**config.mk**
```make
export PLATFORM = asap7
export DESIGN_NAME = xoodyak_cmd_feeder
export DESIGN_NICKNAME = d
export VERILOG_FILES = /design/src/rtl/xoodyak_cmd_feeder.sv
export SDC_FILE = /design/constraint.sdc
export NUM_CORES = 2
export LEC_CHECK = 0
export BUFFER_PORTS_ARGS = -buffer_cell BUFx3_ASAP7_75t_R
export CORE_ASPECT_RATIO = 1.5
export CORE_MARGIN = 3
export CORE_UTILIZATION = 30
export CORNER = BC
export DETAILED_ROUTE_END_ITERATION = 10
export PLACE_DENSITY = 0.58
export SLEW_MARGIN = 40
export SYNTH_ARGS = -nofsm -noshare
export SYNTH_HDL_FRONTEND = slang
export SYNTH_SLANG_ARGS = --single-unit
export TNS_END_PERCENT = 20
```
**constraint.sdc**
```tcl
# times in ps, capacitances in fF
create_clock -name eph1 -period 280 [get_ports eph1]
set_input_delay 28 -clock eph1 [delete_from_list [all_inputs] [get_ports eph1]]
set_output_delay 28 -clock eph1 [all_outputs]
set_load 0.5 [all_outputs]
```
**src/rtl/xoodyak_cmd_feeder.sv**
```systemverilog
// Command FIFO and hold sequencer ahead of xoodyak_build: queues host commands,
// zero-masks data beyond the byte count, and holds each on opmode/input_data for HOLD_CYCLES.
module xoodyak_cmd_feeder #(
  parameter int          DEPTH       = 4,
  parameter int          HOLD_CYCLES = 4,
  parameter logic [4:0]  IDLE_OP     = 5'h00
) (
  input  logic                     eph1,
  input  logic                     reset,
  input  logic                     cmd_valid,
  output logic                     cmd_ready,
  input  logic                     cmd_hash,
  input  logic [3:0]               cmd_op,
  input  logic [5:0]               cmd_nbytes,
  input  logic [351:0]             cmd_data,
  input  logic                     flush,
  output logic [4:0]               opmode,
  output logic [351:0]             input_data,
  output logic                     issue_active,
  output logic                     issue_last,
  output logic [$clog2(DEPTH):0]   fifo_count
);

  localparam int AW = $clog2(DEPTH);
  localparam int CW = AW + 1;
  localparam int HW = $clog2(HOLD_CYCLES + 1);
  localparam int EW = 5 + 352;
  localparam logic [HW-1:0] HOLD_INIT = HW'(HOLD_CYCLES - 1);

  typedef enum logic {S_IDLE, S_ISSUE} state_t;

  // Keep byte i (byte 0 = MSB) only when i < min(nbytes, 44).
  function automatic logic [351:0] mask_data(input logic [351:0] d, input logic [5:0] n);
    logic [5:0]   ns;
    logic [351:0] m;
    ns = (n > 6'd44) ? 6'd44 : n;
    m  = '0;
    for (int i = 0; i < 44; i++) begin
      if (i < int'(ns)) m[351-8*i -: 8] = 8'hFF;
    end
    return d & m;
  endfunction

  logic [EW-1:0]  mem_q [DEPTH];
  logic [AW-1:0]  wr_ptr_q, wr_ptr_d;
  logic [AW-1:0]  rd_ptr_q, rd_ptr_d;
  logic [CW-1:0]  count_q, count_d;
  state_t         state_q, state_d;
  logic [HW-1:0]  hold_q, hold_d;
  logic [4:0]     opmode_q, opmode_d;
  logic [351:0]   data_q, data_d;
  logic           push, pop;
  logic [EW-1:0]  head;

  assign cmd_ready = (count_q != CW'(DEPTH));
  assign head      = mem_q[rd_ptr_q];

  always_comb begin
    push     = cmd_valid & cmd_ready & ~flush;
    pop      = 1'b0;
    state_d  = state_q;
    hold_d   = hold_q;
    opmode_d = opmode_q;
    data_d   = data_q;
    if (flush) begin
      state_d  = S_IDLE;
      hold_d   = '0;
      opmode_d = IDLE_OP;
      data_d   = '0;
    end else begin
      case (state_q)
        S_IDLE: begin
          if (count_q != '0) begin
            pop      = 1'b1;
            state_d  = S_ISSUE;
            hold_d   = HOLD_INIT;
            opmode_d = head[EW-1 -: 5];
            data_d   = head[351:0];
          end
        end
        S_ISSUE: begin
          if (hold_q == '0) begin
            // Next command follows with no idle gap when one is queued.
            if (count_q != '0) begin
              pop      = 1'b1;
              hold_d   = HOLD_INIT;
              opmode_d = head[EW-1 -: 5];
              data_d   = head[351:0];
            end else begin
              state_d  = S_IDLE;
              opmode_d = IDLE_OP;
              data_d   = '0;
            end
          end else begin
            hold_d = hold_q - HW'(1);
          end
        end
        default: state_d = S_IDLE;
      endcase
    end
  end

  always_comb begin
    wr_ptr_d = wr_ptr_q;
    rd_ptr_d = rd_ptr_q;
    count_d  = count_q;
    if (flush) begin
      wr_ptr_d = '0;
      rd_ptr_d = '0;
      count_d  = '0;
    end else begin
      if (push) wr_ptr_d = wr_ptr_q + AW'(1);
      if (pop)  rd_ptr_d = rd_ptr_q + AW'(1);
      count_d = count_q + CW'(push) - CW'(pop);
    end
  end

  always_ff @(posedge eph1) begin
    if (reset) begin
      state_q  <= S_IDLE;
      hold_q   <= '0;
      wr_ptr_q <= '0;
      rd_ptr_q <= '0;
      count_q  <= '0;
      opmode_q <= IDLE_OP;
      data_q   <= '0;
    end else begin
      state_q  <= state_d;
      hold_q   <= hold_d;
      wr_ptr_q <= wr_ptr_d;
      rd_ptr_q <= rd_ptr_d;
      count_q  <= count_d;
      opmode_q <= opmode_d;
      data_q   <= data_d;
    end
  end

  // Storage is data-only; validity is tracked by the pointers and count.
  always_ff @(posedge eph1) begin
    if (push) mem_q[wr_ptr_q] <= {cmd_hash, cmd_op, mask_data(cmd_data, cmd_nbytes)};
  end

  assign opmode       = opmode_q;
  assign input_data   = data_q;
  assign issue_active = (state_q == S_ISSUE);
  assign issue_last   = (state_q == S_ISSUE) && (hold_q == '0);
  assign fifo_count   = count_q;

endmodule
```
### Word level (Yosys, flattened, before mapping)

Memory sizes are Yosys's and may differ from the RTL's. A register that Yosys moved wholly into a read port is not among the register bits.
Cells that the tools add are included.

* memories: 1
* logic and storage cells: 181
* bits of input ports: 367
* bits in writable memories: 1428
* register bits after elaboration: 368

Memory list
* mem_q: words 4, bits a word 357, rd ports 1, clocked after memory_dff 1, wr ports 1, RTL line 44 `logic [EW-1:0] mem_q [DEPTH];`

* add/subtract/negate cells: 5
* bitwise gates (word level): 5
* equality and inequality tests: 3
* order comparisons: 45
* reduce and logical (&&, ||, !) cells: 5
* mux-type cells: 110

Operators with widths (count)
* $mux W352: 3
* $mux W8: 88
* $pmux W352 S2: 1
* $and A352 B352 Y352: 1
* $lt A5 B6 Y1 const A: 16
* $lt A6 B6 Y1 const A: 12
* $lt A4 B6 Y1 const A: 8
* $lt A3 B6 Y1 const A: 4
* $mux W5: 3
* $lt A1 B6 Y1 const A: 2
* $lt A2 B6 Y1 const A: 2
* $pmux W5 S2: 1
* $gt A6 B6 Y1 const B: 1
* $mux W1: 6
* $mux W3: 2
* $mux W6: 1
* $pmux W3 S2: 1
* $add A2 B1 Y2 const B: 2
* $mux W2: 2
* $pmux W1 S2: 2
* $add A3 B1 Y3: 1
* $logic_not A3 Y1: 1
* $ne A3 B3 Y1 const B: 1
* $reduce_bool A3 Y1: 1
* 9 further kinds: 11

### Depth between registers and ports, before layout

* depth in word-level cells: 7
* gate-level depth with buffers: 9
* depth with buffers taken out: 8

### Least setup slack after synthesis

Ideal clock, no wire load.

* path kind: reg-to-reg
* start: register count_q[1] (netlist: fifo_count[1])
* end: register count_q[2] (netlist: fifo_count[2])
* buffers on the path: 0
* library setup time: 15.0 ps
* path slack: 54.2 ps
* stages on the path, launching flop included: 8
* data required time: 265.0 ps
* arrival: 210.8 ps
* path through: DFFHQNx1 NAND3x1 NAND2x1 OR3x1 FAx1 XNOR2x2 XNOR2x2 AND2x2

* word-level cells in the longest chain between the ends: 6
* elaborated cells between the ends (all ways): 10
* those cells by class: add/sub (2); eq/ne (1); mux (4); bitwise (2); reduce/logical (1)

RTL lines
* from (decl): RTL line 47 `logic [CW-1:0] count_q, count_d;`
* from (signal assigned): RTL line 132 `count_q <= count_d;`
* branches (longest 5 deep; another with $add A3 B1 Y3)
* $sub A3 B1 Y3 (*): RTL line 114 `count_d = count_q + CW'(push) - CW'(pop);`

Mark *: on every way between the ends.
A chain may end at the register's enable or synchronous reset.

### Final worst setup path

* start: register count_q[1] (netlist: fifo_count[1])
* end: memory mem_q[3][207] in the netlist's numbering

* word-level cells in the longest chain between the ends: 5

RTL lines
* $ne A3 B3 Y1: RTL line 55 `assign cmd_ready = (count_q != CW'(DEPTH));`
* $and A1 B1 Y1 (2 in series): RTL line 59 `push = cmd_valid & cmd_ready & ~flush;`
* $mux W1: RTL line 140 `if (push) mem_q[wr_ptr_q] <= {cmd_hash, cmd_op, mask_data(cmd_data, cmd_nbytes)};`
* $mux W1 (not written as such): RTL line 140
* to (decl): RTL line 44

Every way passes these cells.

==> summary by stage <==
Status
The run finished, with violations left. The final reports fail on negative setup slack.

Detailed routing
For this run, design rule violations remaining after detail routing come to 0. Detailed routing inserted a total of 104743 vias. Dividing the detail-routed via count by the number of cells gives approximately 7.5. The pre-antenna-repair detailed-routing pass consisted of 6 iterations. After detailed routing, the average wire length per cell comes to approximately 2.9 um. The starting DRC count in detailed routing is around 1900.

The post-detailed-route count of antenna-violating nets is 0. The final wirelength is between 40 and 50 mm.

Clock network
The clock transition time at the flip-flop clock pins of the worst setup and hold paths is approximately 18 ps. The cell chosen for the clock root is BUFx16f_ASAP7_75t_R. The clock sink total is ~1800. The later pin in the worst-skew pair is clocked with a latency of 109 ps. No sink is reached through more buffers than the 3 on the longest clock path. The maximum level of the CTS H-tree is 3. The clock buffer count from CTS is 91. TritonCTS built the clock tree.

Synth
The synthesized area per cell is 0.126 sq um. The post-synthesis share of cell area spent on and, or, nand and nor gates is 18.2%. The fraction of synthesized cell area in xor and xnor cells is less than 1%. The synthesized netlist devotes less than 1% of its cell area to adder and majority cells. The count of distinct cell types in the synthesized netlist is 32. The compound-gate portion of the synthesized area is 28.4%. Summing every instance area after synthesis gives around 0.0012 sq mm.

Summed over all instances, the cell type with the most area after synthesis is DFFHQNx1_ASAP7_75t_R. Synthesis produced a netlist whose cell count is 9711. Summing the sequential cell areas from Yosys gives about 43% of the chip area. The proportion of netlist area held by the largest area contributor is between 40% and 50%.

The total of warnings raised by yosys is 1. The number of nets handed over by synthesis was around 10000. The largest family of logic cells by synthesized area is compound AO/OA/AOI/OAI gates. The number of synthesized register bits is around 1800. Yosys attributes the largest share of cell area to DFFHQNx1_ASAP7_75t_R 43%, AO21x1_ASAP7_75t_R 7.0%, OA211x2_ASAP7_75t_R 6.8%.

Global route
Global routing finished with a remaining overflow of 0. The global routing stage identified its most utilized layer as M2. Entering global routing, the biggest net connects 74 pins. The total global routing track utilization is about a tenth. The number of global-route vias before repair is 92383. The global routing usage on M4 is 2.89%. Global routing consumed, on the M2 layer, 20.6% of the routing resources. The wire length of the first global-routing pass is 57.0 mm. In the global route stage, M3 resource usage came out at approximately 20%.

Placed design
Summing all placed instances gives a cell area of between 0.001 and 0.0015 sq mm. Once detailed placement completed, the half-perimeter wirelength came to around 27 mm. Input and output buffers added on the ports amount to 729.

The placer's final routability congestion estimate is about 0.57.

Pwr
IR analysis of the VDD net gives a maximum drop of approximately 8900 uV. Dividing total power by cell area gives a power density of around 18000 mW/mm^2. After layout, the design draws a total of roughly 28 mW. The leakage power total is around 1100 nW.

Timing
The worst setup skew after layout is roughly 23 ps. The number of max-slew violations in the final report was 0. At the pin with the least slew margin, the transition time is about 190 ps. Hold timing on the final database bottoms out at a slack of a little over 10 ps. The worst-case setup margin in the final layout is -6.98 ps.

Setup repair after global routing could not meet its margin everywhere. The final count of hold timing violations is 0. The final worst-path cycle share is 102%. The upper clock frequency limit is about 3500 MHz. The worst slew slack as a fraction of its limit is between 40% and 50%.

The number of setup violations in the final report is 24. The smallest clock period supported by the final layout is computed as 287 ps.

Min path
The worst hold-check path type is input pin to flip-flop.

Job
Across the run, the number of max-cap violations was 0.

Floorplan
The die covers between 0.004 and 0.005 sq mm. The number of top-level pins is between 700 and 800. In this run the horizontal extent of the chip is between 50 and 60 um. The area of the placeable core is about 0.004 sq mm. From bottom edge to top edge, the die measures about 84 um. The floorplan has around 290 rows. Once the floorplan was initialized, standard cells occupied ~30% of the core.

Setup path
STA classifies the critical path endpoint as a flip-flop. STA classifies the critical path startpoint as a flip-flop. STA puts the critical path data arrival time at between 300 and 400 ps. The maximum fanout count along the critical path is 47.

The required time at the worst-slack endpoint is 367 ps. The critical path is of the flip-flop to flip-flop type.

Final layout
0 antenna diodes ended up in the layout. The layout overhead on the synthesized area is 27.8%. Summing all non-filler instances in the final layout gives an area of around 0.0016 sq mm. Of the cells placed in the final design, the portion with a size suffix greater than 1 is between 40% and 50%. The number of nets in the layout is around 13000.
==> metal layers <==
layer	wire, um	part of all wire (%)	vias up
M3	20500	50	6646
M5	1020	2.5	8
M1	-	-	39634
M7	0	0	-
M6	5	0.012	0
M4	4380	11	610
M2	14900	37	57845
==> timing repair <==
item	in CTS	in global routing
hold endpoints to repair	1699	618
setup buffers	17	12
hold buffers	2206	809
endpoints found under the setup margin	472	301
pin swaps	3	6
cloned	1	3
resized for setup	20	32
==> state kept, by name, indices dropped and copies added (netlist names), named ones only <==
| register | flops |
|---|---|
| hold_q | 3 |
| wr_ptr_q | 2 |
| issue_active | 1 |
| input_data | 352 |
| fifo_count | 3 |
| mem_q | 1428 |
| opmode | 5 |
| rd_ptr_q | 2 |
==> metrics by stage <==
| step | cells | setup slack, ps | utilization, % | TNS [ps] |
|---|---|---|---|---|
| 2_1_floorplan | 9711 | 54.2 | - | 0 |
| 3_3_place_gp | 10841 | -1.64 | 31.7 | -4.02 |
| 3_5_place_dp | 10841 | -5.21 | 31.7 | -28.3 |
| 4_1_cts | 13226 | -12.1 | 37.0 | -46.4 |
| 5_1_grt | 14051 | -10.5 | 38.6 | -202 |
| 6_report | 14051 | -6.98 | 38.6 | -50.4 |
==> Yosys cell counts (all sizes together) <==
library cell,instances
OA211,717
AOI21,560
XNOR2,7
NOR2,359
AO22,1
OR3,6
AO31,2
OA31,2
AND4,568
FA,1
AND2,70
NAND2,889
OR2,8
AO21,1010
OR4,3
OA21,767
AO211,2
AND5,1
BUF,934
OR5,1
AND3,547
NAND3,1
DFFHQN,1798
INV,1190
OAI21,267
==> report_power, final <==
part / leakage, nW / switching (mW) / internal (mW) / total [mW]
combinational: 729 / 2.88 / 3.48 / 6.36
sequential: 283 / 0.955 / 11.7 / 12.7
clock: 51.9 / 3.62 / 5.30 / 8.91
==> worst paths after layout <==
kind,startpoint,end,slack [ps],depth (start not counted)
hold / removal,cmd_data[127],mem_q[2][127],10,7
hold reg to reg,mem_q[3][150],mem_q[3][150],36,1
setup / recovery,fifo_count[1],mem_q[3][207],-7,8
setup reg to reg,fifo_count[1],mem_q[3][207],-7,8
==> layout by cell type (no fill, tap or decap), drive strengths merged, types with 5 or more instances in the layout <==
master	count
BUF	4385
DFFHQN	1798
INV	1203
AO21	1010
NAND2	889
OA21	767
OA211	717
AND4	568
AOI21	560
AND3	547
NOR2	359
OAI21	267
AND2	72
OR2	8
XNOR2	7
OR3	6
CKINVDC	5
==> logic make-up after synthesis <==
group,count (synthesis)
adder cells (fa/ha/maj),1
AND/OR/NAND/NOR,2453
AO/OA/AOI/OAI,3328
XOR/XNOR,7
buffers and inverters,2124
flip-flops,1798
==> worst max-delay path, stage by stage (launching register included) <==
cell and delay [ps]:
DFFHQNx2_ASAP7_75t_R 54, NAND2x2_ASAP7_75t_R 17, OA211x2_ASAP7_75t_R 25, BUFx6f_ASAP7_75t_R 20
BUFx6f_ASAP7_75t_R 28, AND4x1_ASAP7_75t_R 33, BUFx2_ASAP7_75t_R 14, AO21x1_ASAP7_75t_R 10
BUFx2_ASAP7_75t_R 12
==> cell type report <==
cell class / count / area, sq um
Clock inverter: 18 / 2.95
Clock buffer: 143 / 49.3
Sequential cell: 1798 / 524
Tap cell: 869 / 25.3
Multi-Input combinational cell: 5791 / 574
Timing Repair Buffer: 4242 / 341
Fill cell: 18265 / 2500
Inverter: 1190 / 52.2
Power figures use the tool's default switching activity.
